--- config.mk ---
export PLATFORM = ihp-sg13g2
export DESIGN_NAME = cache_port_arbiter
export DESIGN_NICKNAME = d
export VERILOG_FILES = /design/src/rtl/cache_arb_pkg.sv /design/src/rtl/rr_arbiter2.sv /design/src/rtl/cache_port_arbiter.sv
export SDC_FILE = /design/constraint.sdc
export NUM_CORES = 1
export LEC_CHECK = 0
export BUFFER_PORTS_ARGS = -buffer_cell sg13g2_buf_2
export CAP_MARGIN = 20
export CORE_UTILIZATION = 33
export DETAILED_ROUTE_END_ITERATION = 7
export PLACE_DENSITY = 0.57
export SLEW_MARGIN = 20
export SYNTH_ARGS = -nofsm -noshare
export SYNTH_HDL_FRONTEND = slang
export SYNTH_SLANG_ARGS = --single-unit
--- constraint.sdc ---
create_clock -name clk -period 1.8 [get_ports clk]
set_input_delay 0.36 -clock clk [delete_from_list [all_inputs] [get_ports clk]]
set_output_delay 0.36 -clock clk [all_outputs]
set_load 0.02 [all_outputs]
--- src/rtl/cache_arb_pkg.sv ---
// Shared types and constants for the two-port cache request arbiter.
package cache_arb_pkg;

    typedef enum logic [1:0] {
        StIdle  = 2'd0,
        StIssue = 2'd1,
        StResp  = 2'd2
    } state_e;

    localparam logic PORT_IFETCH = 1'b0;
    localparam logic PORT_LSU    = 1'b1;

endpackage

--- src/rtl/rr_arbiter2.sv ---
// Two-way round-robin pick: a sole requester wins, a tie goes to the port
// that did not win last time.
module rr_arbiter2
    import cache_arb_pkg::*;
(
    input  logic [1:0] valid,
    input  logic       last_grant,
    output logic       grant,
    output logic       any_grant
);

    always_comb begin
        any_grant = |valid;
        grant     = PORT_IFETCH;
        unique case (valid)
            2'b01:   grant = PORT_IFETCH;
            2'b10:   grant = PORT_LSU;
            2'b11:   grant = ~last_grant;
            default: grant = PORT_IFETCH;
        endcase
    end

endmodule

--- src/rtl/cache_port_arbiter.sv ---
// Shares the single Cache port between instruction fetch (port 0) and
// load/store (port 1); one access in flight, stall watchdog.
module cache_port_arbiter
    import cache_arb_pkg::*;
#(
    parameter int unsigned ADDR_W    = 10,
    parameter int unsigned DATA_W    = 32,
    parameter int unsigned STALL_MAX = 64
) (
    input  logic              clk,
    input  logic              reset,

    input  logic              req0_valid,
    input  logic              req0_we,
    input  logic [ADDR_W-1:0] req0_addr,
    input  logic [DATA_W-1:0] req0_wdata,
    output logic              req0_ready,
    output logic              rsp0_valid,
    output logic [DATA_W-1:0] rsp0_rdata,

    input  logic              req1_valid,
    input  logic              req1_we,
    input  logic [ADDR_W-1:0] req1_addr,
    input  logic [DATA_W-1:0] req1_wdata,
    output logic              req1_ready,
    output logic              rsp1_valid,
    output logic [DATA_W-1:0] rsp1_rdata,

    output logic              Mem_read,
    output logic              Mem_write,
    output logic [ADDR_W-1:0] Address,
    output logic [DATA_W-1:0] Data_in,
    input  logic              Stall,
    input  logic [DATA_W-1:0] Data_out,

    output logic              err
);

    localparam int unsigned     CNT_W      = $clog2(STALL_MAX + 1);
    localparam logic [CNT_W-1:0] CNT_MAX    = CNT_W'(STALL_MAX);
    localparam logic [CNT_W-1:0] CNT_MAX_M1 = CNT_W'(STALL_MAX - 1);
    localparam logic [CNT_W-1:0] CNT_ONE    = CNT_W'(1);

    state_e              state_q;
    logic                last_grant_q;
    logic                cmd_id_q;
    logic                cmd_we_q;
    logic [ADDR_W-1:0]   cmd_addr_q;
    logic [DATA_W-1:0]   cmd_wdata_q;
    logic                mem_read_q;
    logic                mem_write_q;
    logic [CNT_W-1:0]    stall_cnt_q;
    logic                err_q;
    logic                rsp0_valid_q;
    logic                rsp1_valid_q;
    logic [DATA_W-1:0]   rdata0_q;
    logic [DATA_W-1:0]   rdata1_q;

    logic                grant;
    logic                any_grant;
    logic                sel_we;
    logic [ADDR_W-1:0]   sel_addr;
    logic [DATA_W-1:0]   sel_wdata;
    logic [DATA_W-1:0]   cap_data;

    rr_arbiter2 u_rr (
        .valid      ({req1_valid, req0_valid}),
        .last_grant (last_grant_q),
        .grant      (grant),
        .any_grant  (any_grant)
    );

    always_comb begin
        sel_we    = (grant == PORT_LSU) ? req1_we    : req0_we;
        sel_addr  = (grant == PORT_LSU) ? req1_addr  : req0_addr;
        sel_wdata = (grant == PORT_LSU) ? req1_wdata : req0_wdata;
        cap_data  = cmd_we_q ? '0 : Data_out;
    end

    // Ready is combinational so the requester sees acceptance in the grant cycle.
    always_comb begin
        req0_ready = (state_q == StIdle) && any_grant && (grant == PORT_IFETCH);
        req1_ready = (state_q == StIdle) && any_grant && (grant == PORT_LSU);
    end

    always_ff @(posedge clk or negedge reset) begin
        if (!reset) begin
            state_q      <= StIdle;
            last_grant_q <= PORT_LSU;
            cmd_id_q     <= PORT_IFETCH;
            cmd_we_q     <= 1'b0;
            cmd_addr_q   <= '0;
            cmd_wdata_q  <= '0;
            mem_read_q   <= 1'b0;
            mem_write_q  <= 1'b0;
            stall_cnt_q  <= '0;
            err_q        <= 1'b0;
            rsp0_valid_q <= 1'b0;
            rsp1_valid_q <= 1'b0;
            rdata0_q     <= '0;
            rdata1_q     <= '0;
        end else begin
            rsp0_valid_q <= 1'b0;
            rsp1_valid_q <= 1'b0;
            unique case (state_q)
                StIdle: begin
                    if (any_grant) begin
                        cmd_id_q     <= grant;
                        cmd_we_q     <= sel_we;
                        cmd_addr_q   <= sel_addr;
                        cmd_wdata_q  <= sel_wdata;
                        last_grant_q <= grant;
                        mem_read_q   <= ~sel_we;
                        mem_write_q  <= sel_we;
                        state_q      <= StIssue;
                    end
                end
                StIssue: begin
                    if (!Stall) begin
                        mem_read_q  <= 1'b0;
                        mem_write_q <= 1'b0;
                        if (cmd_id_q == PORT_LSU) begin
                            rdata1_q     <= cap_data;
                            rsp1_valid_q <= 1'b1;
                        end else begin
                            rdata0_q     <= cap_data;
                            rsp0_valid_q <= 1'b1;
                        end
                        state_q <= StResp;
                    end else begin
                        if (stall_cnt_q != CNT_MAX) begin
                            stall_cnt_q <= stall_cnt_q + CNT_ONE;
                        end
                        // Flag raised on the edge that completes the STALL_MAX-th stall cycle.
                        if (stall_cnt_q == CNT_MAX_M1) begin
                            err_q <= 1'b1;
                        end
                    end
                end
                StResp: begin
                    stall_cnt_q <= '0;
                    state_q     <= StIdle;
                end
                default: state_q <= StIdle;
            endcase
        end
    end

    assign Mem_read   = mem_read_q;
    assign Mem_write  = mem_write_q;
    assign Address    = cmd_addr_q;
    assign Data_in    = cmd_wdata_q;
    assign rsp0_valid = rsp0_valid_q;
    assign rsp1_valid = rsp1_valid_q;
    assign rsp0_rdata = rdata0_q;
    assign rsp1_rdata = rdata1_q;
    assign err        = err_q;

endmodule

[Word-level counts from Yosys, hierarchy flattened]
Cells that the tools add are included.
Storage, ports and cells
  register bits after elaboration: 123
  bits in latches: 0
  bits in read-only memories: 0
  bits in writable memories: 0
  bits of input ports: 123
  memories: 0
  word-level logic and storage cells: 66
Cells by class
  multiplexer cells: 22
  div/mod/pow operators: 0
  $add $sub $neg: 1
  reductions and logical operators: 14
  shifts and indexed selects: 0
  bitwise gates (word level): 5
  equality and inequality tests: 10
  multiply operators: 0
  $lt $le $gt $ge: 0
Operators with widths (number)
  $mux W32: 2
  $reduce_and A3 Y1: 5
  $mux W7: 2
  $pmux W7 S2: 1
  $mux W1: 10
  $mux W10: 1
  $ne A2 B2 Y1 const B: 4
  $add A7 B1 Y7 const B: 1
  $eq A7 B6 Y1 const B: 1
  $ne A7 B7 Y1 const B: 1
  $eq A2 B2 Y1 const B: 3
  $pmux W1 S2: 3
  $not A1 Y1: 5
  $mux W2: 2
  $pmux W2 S2: 1
  $reduce_and A2 Y1: 2
  $reduce_bool A2 Y1: 2
  $logic_and A1 B1 Y1: 3
  $eq A2 B1 Y1 const B: 1
  $logic_not A2 Y1: 1
  $reduce_or A2 Y1: 1

[Logic depth before layout (Yosys ltp)]
Gate-level depths: netlist of run 1.
  depth after elaboration: 6
  mapped depth: 8
  mapped depth without buffers: 4

[Modules after synthesis]
Synthesis of run 1 repeated with hierarchy kept, for this count alone.
Unflattened totals
  cells, all modules: 563
  area total of the unflattened synthesis: 9981.0 um^2
By module, submodules not included
  cache_port_arbiter: cells each 560, area an instance 9957.4 um^2, times used 1, sequential area each 6025.6 um^2
  rr_arbiter2: cells each 3, area an instance 23.6 um^2, times used 1, sequential area each 0.0 um^2

[Worst setup path before layout of run 1]
No wires, ideal clock.
  kind: input-to-output
  start point: in req0_valid
  end point: out req0_ready
  arrival time: 815 ps
  required time: 1440 ps
  slack: 625 ps
  cell stages on the path: 5
  cells stage by stage: nand2b_1 > nand2_1 > buf_4 > buf_8 > and2_1
On the way
  word-level cells in the longest chain between the ends: 4
Ends and longest elaborated chain
  start: declaration: RTL line cache_port_arbiter.sv:13  | input logic req0_valid,
  $eq A2 B2 Y1: RTL line rr_arbiter2.sv:15  | unique case (valid)
  $pmux W1 S2: RTL line rr_arbiter2.sv:15
  $not A1 Y1: RTL line cache_port_arbiter.sv:82  | req0_ready = (state_q == StIdle) && any_grant && (grant == PORT_IFETCH);
  $logic_and A1 B1 Y1 *: RTL line cache_port_arbiter.sv:82
  end: declaration: RTL line cache_port_arbiter.sv:17  | output logic req0_ready,
Mark *: on every way between the ends. The rest lies on a longest branch, timed or not.

[Worst setup path after layout of run 1]
  start point: reg state_q[0]
  end point: out req0_ready
On the way
  word-level cells in the longest chain between the ends: 3
Ends and longest elaborated chain
  start: declaration: RTL line cache_port_arbiter.sv:44  | state_e state_q;
  start signal: assignment: RTL line cache_port_arbiter.sv:88  | state_q <= StIdle;
  start signal: assignment: RTL line cache_port_arbiter.sv:115  | state_q <= StIssue;
  start signal: assignment: RTL line cache_port_arbiter.sv:129  | state_q <= StResp;
  $logic_not A2 Y1: RTL line cache_port_arbiter.sv:82
  $logic_and A1 B1 Y1 (2 in a row): RTL line cache_port_arbiter.sv:82
No other way between the ends.

==> results.yml, run 1 <==
final_layout:
  design.final.nets: 942
  seq_area_mm2: 0.00603
  multiInputGateArea_mm2: 0.00350
  layout_commonest_cell: "sg13g2_buf_2"
  final_cell_count_no_fill: 822
  commonest_cells_after_routing_fill_and_taps_aside: "sg13g2_buf_2 (240), sg13g2_dfrbpq_1 (123), sg13g2_nand2_1 (94), sg13g2_o21ai_1 (74), sg13g2_mux2_1 (66)"
  fin_area_mm2: 0.0137
  post_route_cells_drive_above_1_share_pct: 35.8
  syn2layout_area_growth_pct: 31.2
  antenna-diode-count: 0
  layout.filler_cells: 1849
route:
  wl_per_cell_um: 29.7
  drcViolationCount: 0
  drt-initial-drc-count: 158
  antenna_violating_nets_post_route: 0
  post_drt_via_cell_ratio: 5.66
  dr.pass1.iters: 4
  vias: 4649
  finalWirelength_um: 24400
die:
  well_tap_count: 0
  ios: 236
  die-area_mm2: 0.0455
  core.rowCount: 46
  core_region_area_mm2: 0.0309
  die_x_um: 213
  dieHeight_um: 213
  start_util_pct: 33.9
clock_network:
  worst_skew_pair_later_pin_latency_ns: 0.36
  clk_path_buf_depth: 3
  clk_transition_reported_paths_ns: 0.02
  cts_num_sinks: 123
  clock-root-buffer: "sg13g2_buf_8"
  htree_num_levels: 5
  tritoncts_clock_tree: "done"
  post_cts.repair.setup_buffers: 0
  cts_resized: 0
  cts_made_buffers: 49
  postCtsHoldBufs: 0
timing:
  setup_viol: 0
  finalWorstSetupSlack_ns: 0.284
  setup-tns-final_ns: 0
  rsz0062_at_grt: "false"
  pins_over_their_fanout_limit: 1
  final_period_minus_worst_setup_slack_ns: 1.52
  clock_skew_ns: 0.00234
  slew-limit-headroom_pct: 88.9
  report.final.slew_viol_count: 0
  clock.fmax_mhz: 660
  report.final.hold_viol_count: 0
  timing.final.crit_share_pct: 84.2
  worst-slew-pin-transition_ns: 0.278
placement:
  portBuffers: 235
  place_inst: 768
  pre_cts_ws_ns: 0.318
  place_area_mm2: 0.0122
  dpl.hpwl_um: 19500
  final_estimated_routing_congestion_in_global_placement: 0.606
worst_setup_path:
  crit-reg2reg-capture: "Data_in[17]"
  cp_max_fo: 7
  crit-reg2reg-launch: "state_q[0]"
  r2r_setup_slack_ns: 0.51
  cp-start-kind: "flip-flop"
  worstPathArrival_ns: 1.16
  critical_path_rt_ns: 1.44
  worst_r2r_path_depth: 5
  end_kind: "primary output"
  critPathKind: "flip-flop to primary output"
outcome:
  violations: "fanout limit"
  outcome: "finished, violations left"
yosys:
  synth.net_count: 626
  post_synth_inst_count: 503
  yosys-mux-area-fraction_pct: 11.4
  synth-simple-area-share_pct: 14.8
  avgSynthCellArea_um2: 20.8
  syn-cell-area_mm2: 0.0105
  synth-warning-count: 1
  synth_compound_area_share_pct: 7.11
  synth_seq_area_share_pct: 57.5
  yosys_register_bits: 123
  yosys.area_share.xor_xnor_pct: 0
  netlist-cell-type-count: 28
  largest_family_of_logic_cells_by_synthesized_area: "simple AND/OR/NAND/NOR gates"
global_route:
  global_route_wire_length_before_repair_um: 36300
  global_routing_s_busiest_layer: "Metal2"
  grt_util_metal3_pct: 13.5
  grt_max_degree: 17
  grt_use_total_pct: 7.06
  globalRoutemetal4Util_pct: 0
  grt_overflow_total: 0
  grt_pass1_vias: 5107
  groute.layer.metal2.usage_pct: 14.7
  number_of_antenna_violations_at_the_first_check_in_global_routing: 0
power:
  p_per_area_mw_per_mm2: 935
  max_ir_drop_vdd_mv: 12.8
  static-leakage-power_nw: 1180
  report.power.total_mw: 12.9
min_path:
  timing.hold.worst.start: "req1_addr[1]"
  worstHoldPathCells: 3
  worst_hold_endpoint: "Address[1]"
  worstHoldPathType: "primary input to flip-flop"
job:
  maxCapViolations: 0
## critical path: stages (launching register included)
cell	delay, ns
sg13g2_dfrbpq_1	0.20
sg13g2_nor2_2	0.12
sg13g2_nor2b_2	0.22
sg13g2_and2_1	0.13
sg13g2_buf_2	0.11
## report_power, final
part	internal, mW	switching (mW)
combinational	1.48	1.90
clock	2.64	1.03
sequential	5.36	0.447
total	9.48	3.37
## layer usage
metal / vias to the layer above / wire (um)
Metal5: - / 14
Metal4: 2 / 68
Metal3: 24 / 13100
Metal2: 2186 / 11300
Metal1: 2437 / -
## state kept, by name, summed over array words and instances, names as in the netlist
| name | cells |
|---|---|
| Data_in | 32 |
| rsp0_rdata | 32 |
| rsp1_rdata | 32 |
| Address | 10 |
| stall_cnt_q | 7 |
| state_q | 2 |
| Mem_read | 1 |
| Mem_write | 1 |
| cmd_id_q | 1 |
| cmd_we_q | 1 |
| err | 1 |
| last_grant_q | 1 |
| rsp0_valid | 1 |
| rsp1_valid | 1 |
## worst max-delay path by stage
| stage | from | endpoint | slack, ns | cells past startpoint |
|---|---|---|---|---|
| 2_1_floorplan | req0_valid | req0_ready | 0.62 | 5 |
| 3_3_place_gp | req0_valid | Data_in[21] | 0.35 | 7 |
| 3_5_place_dp | req0_valid | Data_in[13] | 0.32 | 7 |
| 4_1_cts | state_q[0] | req0_ready | 0.24 | 4 |
| 5_1_grt | state_q[1] | req0_ready | 0.14 | 4 |
| 6_report | state_q[0] | req0_ready | 0.28 | 4 |
## cell usage after synthesis (all sizes together)
| master | instances | area (um^2) |
|---|---|---|
| nand3 | 32 | 290 |
| nand3b | 1 | 12.7 |
| inv | 7 | 38.1 |
| dfrbpq | 123 | 6030 |
| nor2 | 4 | 32.7 |
| and4 | 1 | 14.5 |
| nand2 | 94 | 682 |
| mux2 | 66 | 1200 |
| nor3 | 3 | 27.2 |
| a22oi | 2 | 21.7 |
| and3 | 1 | 12.7 |
| or3 | 2 | 25.4 |
| nor4 | 1 | 10.9 |
| nand2b | 37 | 341 |
| a21oi | 3 | 27.2 |
| o21ai | 74 | 671 |
| nor2b | 3 | 34.5 |
| nand4 | 3 | 32.7 |
| and2 | 4 | 36.3 |
| buf | 40 | 922 |
| a21o | 2 | 25.4 |
## area by class of cell
| class | count | area share, % |
|---|---|---|
| clock inverter | 5 | 0.198 |
| clock buffer | 49 | 10.9 |
| sequential | 123 | 43.8 |
| timing repair buffer | 305 | 19.3 |
| inverter | 7 | 0.277 |
| multi-input combinational | 333 | 25.4 |
## logic make-up after synthesis
group	after synthesis
simple gates	186
flops	123
buf+inv	47
compound gates	81
mux	66
## per-stage QoR
step | utilization [%] | hold WS (ns)
after floorplan | - | 0.290
after global placement | 39.6 | 0.273
after detailed placement | 39.6 | 0.276
after CTS | 44.5 | 0.151
after global routing | 44.5 | 0.153
final | 44.5 | 0.172
No activity file was read; power rests on OpenSTA's default activity.
==> run 2: changes to the inputs <==
- clock period: 1.8 -> 1.5 ns (I/O delays scaled with it)
==> results.yml, run 2 (synthesized netlist as in run 1, its figures left out) <==
outcome:
  outcome: "finished, violations left"
  violations: "fanout limit"
worst_setup_path:
  path_cells: "nor2_2, nor2b_2, and2_1, buf_2"
  worstPathArrival_ns: 1.08
  critPathKind: "flip-flop to primary output"
  cp-start-kind: "flip-flop"
  worst_path_largest_cell_delay_ns: 0.22
  worst_path_max_delay_cell: "sg13g2_dfrbpq_1"
  r2r_setup_slack_ns: 0.22
  end_kind: "primary output"
  cp_max_fo: 6
  critical_path_rt_ns: 1.20
timing:
  report.final.hold_viol_count: 0
  report.final.slew_viol_count: 0
  rsz0062_at_grt: "false"
  pins_over_their_fanout_limit: 1
  worst-slew-pin-transition_ns: 0.250
  setup-tns-final_ns: 0
  slew-limit-headroom_pct: 90.0
  setup_viol: 0
  clock.fmax_mhz: 727
  timing.final.crit_share_pct: 91.7
  clock_skew_ns: 0.00390
  final_period_minus_worst_setup_slack_ns: 1.38
route:
  finalWirelength_um: 25100
  vias: 4649
  antenna_violating_nets_post_route: 0
  post_drt_via_cell_ratio: 5.64
  dr.pass1.iters: 5
  drcViolationCount: 0
  drt-initial-drc-count: 207
  wl_per_cell_um: 30.4
die:
  ios: 236
  die_x_um: 213
  core_region_area_mm2: 0.0309
  dieHeight_um: 213
  start_util_pct: 33.9
  well_tap_count: 0
  core.rowCount: 46
  die-area_mm2: 0.0455
clock_network:
  cts_made_buffers: 49
  clock-root-buffer: "sg13g2_buf_8"
  clk_path_buf_depth: 3
  worst_skew_pair_later_pin_latency_ns: 0.37
  postCtsHoldBufs: 0
  tritoncts_clock_tree: "done"
  htree_num_levels: 5
  clk_transition_reported_paths_ns: 0.02
  cts_num_sinks: 123
global_route:
  grt_overflow_total: 0
  number_of_antenna_violations_at_the_first_check_in_global_routing: 0
  grt_pass1_vias: 5237
  grt_max_degree: 17
  global_route_wire_length_before_repair_um: 37600
  grt_use_total_pct: 7.33
final_layout:
  post_route_cells_drive_above_1_share_pct: 37.1
  layout.filler_cells: 1866
  antenna-diode-count: 0
  finalCoreUtilization_pct: 44.9
  seq_area_mm2: 0.00603
  design.final.nets: 944
  commonest_cells_after_routing_fill_and_taps_aside: "sg13g2_buf_2 (243), sg13g2_dfrbpq_1 (123), sg13g2_nand2_1 (93), sg13g2_o21ai_1 (74), sg13g2_mux2_1 (66)"
  multiInputGateArea_mm2: 0.00350
  syn2layout_area_growth_pct: 32.3
  layout_commonest_cell: "sg13g2_buf_2"
placement:
  portBuffers: 235
  dpl.hpwl_um: 20000
  final_estimated_routing_congestion_in_global_placement: 0.607
power:
  p_per_area_mw_per_mm2: 1120
  max_ir_drop_vdd_mv: 11.4
  static-leakage-power_nw: 1170
  report.power.total_mw: 15.5
min_path:
  worstHoldPathType: "primary input to flip-flop"
job:
  maxCapViolations: 0
## run 2: final timing paths
check / end / cells past startpoint / startpoint
max: req0_ready / 4 / state_q[1]
min: Data_in[23] / 3 / req1_wdata[23]
max reg2reg: rsp1_rdata[1] / 7 / state_q[0]
min reg2reg: rsp1_rdata[16] / 2 / rsp1_rdata[16]
max in group asynchronous: rsp0_rdata[16] / 3 / reset
min in group asynchronous: Address[5] / 1 / reset
## run 2: stage by stage
step,setup slack [ns],cells,hold WS [ns],cell area (um^2)
after floorplan,0.445,503,0.290,10500
after global placement,0.255,769,0.273,12300
after detailed placement,0.226,769,0.275,12300
after CTS,0.0774,824,0.0976,13900
after global routing,0.0301,824,0.0942,13900
final,0.124,824,0.114,13900
## run 2: what timing repair did
item	in CTS	in global routing
endpoints found under the setup margin	1	1
pin swaps	0	0
gates resized for setup	0	1
endpoints found under the hold margin	0	0
setup buffers	1	0
## run 2: where the power goes
group | switching, mW | internal [mW] | total, mW
Clock | 1.26 | 3.16 | 4.42
Sequential | 0.554 | 6.44 | 6.99
Combinational | 2.28 | 1.84 | 4.12
Total | 4.09 | 11.4 | 15.5
## run 2: critical path, delay by kind of cell (launching register included)
family	cells	cell delay, ns
buffers and inverters	1	0.12
DFF	1	0.22
and+or+nand+nor	3	0.37
## run 2: cell type report
class | count | share of cell area, %
Sequential cell | 123 | 43.5
Inverter | 7 | 0.275
Clock inverter | 5 | 0.196
Clock buffer | 49 | 10.8
Multi-Input combinational cell | 333 | 25.2
Timing Repair Buffer | 307 | 20.0
## run 2: per-layer routing
| metal | vias to the layer above | routed length [um] | global-route usage [%] |
|---|---|---|---|
| Metal1 | 2440 | - | - |
| Metal2 | 2173 | 11700 | 15.8 |
| Metal3 | 31 | 13200 | 13.7 |
| Metal4 | 5 | 132 | 0 |
| Metal5 | - | 15 | 0 |
==> run 3: changes to the inputs <==
- PLACE_DENSITY: 0.57 -> 0.59
- clock period: 1.5 -> 1.2 ns (I/O delays scaled with it)
==> results.yml, run 3 (synthesized netlist as in run 1, its figures left out) <==
clock_network:
  clk_transition_reported_paths_ns: 0.02
  clk_path_buf_depth: 3
  cts_made_buffers: 49
  cts_num_sinks: 123
  clock-root-buffer: "sg13g2_buf_8"
  tritoncts_clock_tree: "done"
  worst_skew_pair_later_pin_latency_ns: 0.37
  htree_num_levels: 5
die:
  core_region_area_mm2: 0.0309
  start_util_pct: 33.9
  dieHeight_um: 213
  core.rowCount: 46
  well_tap_count: 0
  die-area_mm2: 0.0455
  ios: 236
  die_x_um: 213
worst_setup_path:
  cp-start-kind: "flip-flop"
  worstPathArrival_ns: 0.96
  crit-reg2reg-launch: "state_q[1]"
  r2r_setup_slack_ns: 0.08
  end_kind: "primary output"
  critical_path_rt_ns: 0.96
  cp_max_fo: 2
  worst_r2r_path_depth: 7
  critPathKind: "flip-flop to primary output"
  crit-reg2reg-capture: "Address[1]"
timing:
  pins_over_their_fanout_limit: 1
  clock_skew_ns: 0.00829
  final_period_minus_worst_setup_slack_ns: 1.20
  rsz0062_at_grt: "true"
  clock.fmax_mhz: 832
  setup_viol: 1
  worst-slew-pin-transition_ns: 0.236
  report.final.hold_viol_count: 0
  timing.final.crit_share_pct: 100
  finalWorstSetupSlack_ns: -0.00195
  slew-limit-headroom_pct: 90.6
  report.final.slew_viol_count: 0
final_layout:
  seq_area_mm2: 0.00603
  design.final.nets: 960
  post_route_cells_drive_above_1_share_pct: 39.4
  syn2layout_area_growth_pct: 34.4
  layout_commonest_cell: "sg13g2_buf_2"
  commonest_cells_after_routing_fill_and_taps_aside: "sg13g2_buf_2 (255), sg13g2_dfrbpq_1 (121), sg13g2_nand2_1 (93), sg13g2_o21ai_1 (74), sg13g2_mux2_1 (66)"
  multiInputGateArea_mm2: 0.00350
  antenna-diode-count: 0
  finalCoreUtilization_pct: 45.6
  layout.filler_cells: 1819
placement:
  dpl.hpwl_um: 19500
  portBuffers: 235
  final_estimated_routing_congestion_in_global_placement: 0.614
power:
  static-leakage-power_nw: 1160
  max_ir_drop_vdd_mv: 16.3
  p_per_area_mw_per_mm2: 1390
  report.power.total_mw: 19.5
global_route:
  grt_max_degree: 17
  global_route_wire_length_before_repair_um: 36800
  grt_overflow_total: 0
  grt_use_total_pct: 7.20
  grt_pass1_vias: 5169
  number_of_antenna_violations_at_the_first_check_in_global_routing: 0
route:
  finalWirelength_um: 24700
  metal2_length_um: 10900
  dr.pass1.iters: 4
  drcViolationCount: 0
  vias: 4595
  metal3_length_um: 13700
  wl_per_cell_um: 29.4
  drt-initial-drc-count: 166
  metal4RoutedLength_um: 80
  antenna_violating_nets_post_route: 0
  post_drt_via_cell_ratio: 5.47
min_path:
  worst_hold_endpoint: "Address[0]"
  worstHoldPathType: "primary input to flip-flop"
  timing.hold.worst.start: "req1_addr[0]"
  worstHoldPathCells: 3
job:
  maxCapViolations: 0
outcome:
  violations: "fanout limit, setup timing"
  outcome: "finished, violations left"
==> run 3: how the worst max path moves through the flow <==
stage                           from         end  slack, ns
final                     state_q[1]  req0_ready     -0.002
after global routing      state_q[1]  req0_ready      -0.05
after CTS                 state_q[1]  req0_ready      -0.02
after detailed placement  state_q[0]  Address[1]       0.07
after global placement    req1_valid  Address[1]       0.09
after floorplan           state_q[0]  req0_ready       0.26
==> run 3: worst max-delay path, stage by stage, from the launching register on <==
cell             delay [ns]
sg13g2_dfrbpq_2        0.18
sg13g2_nor2_2          0.07
sg13g2_nor2b_2         0.14
sg13g2_and2_2          0.13
sg13g2_buf_8           0.08
==> run 3: repair_timing <==
| item | CTS | global route |
|---|---|---|
| pin swaps | 4 | 3 |
| hold endpoints to repair | 0 | 0 |
| endpoints found under the setup margin | 2 | 9 |
| gates resized for setup | 10 | 1 |
| setup buffers | 9 | 4 |
| hold buffers | 0 | 0 |
==> run 3: area by class of cell <==
type	instances	share of cell area (%)
Clock buffer	49	10.7
Clock inverter	5	0.193
Inverter	7	0.270
Multi-Input combinational cell	333	24.9
Sequential cell	123	42.8
Timing Repair Buffer	323	21.2
==> run 3: power by group <==
part,switching [mW],total (mW),internal (mW)
logic,2.89,5.31,2.42
clock network,1.56,5.51,3.96
registers,0.644,8.69,8.05
==> run 3: stage by stage <==
stage	TNS, ns	setup slack (ns)	instance area, um^2	hold WS [ns]	cells
CTS	-0.0186	-0.0186	14100	0.0373	837
floorplan	0	0.262	10500	0.290	503
global route	-0.140	-0.0536	14100	0.0371	840
finish	-0.00195	-0.00195	14100	0.0518	840
detailed placement	0	0.0657	12400	0.275	774
global placement	0	0.0939	12400	0.271	774
==> run 3: per-layer routing <==
metal	GRT usage, %	share of wire, %	vias up
Metal1	-	-	2475
Metal2	14.7	44	2097
Metal3	14.0	55	23
Metal4	0	0.32	0
Metal5	0	0	-
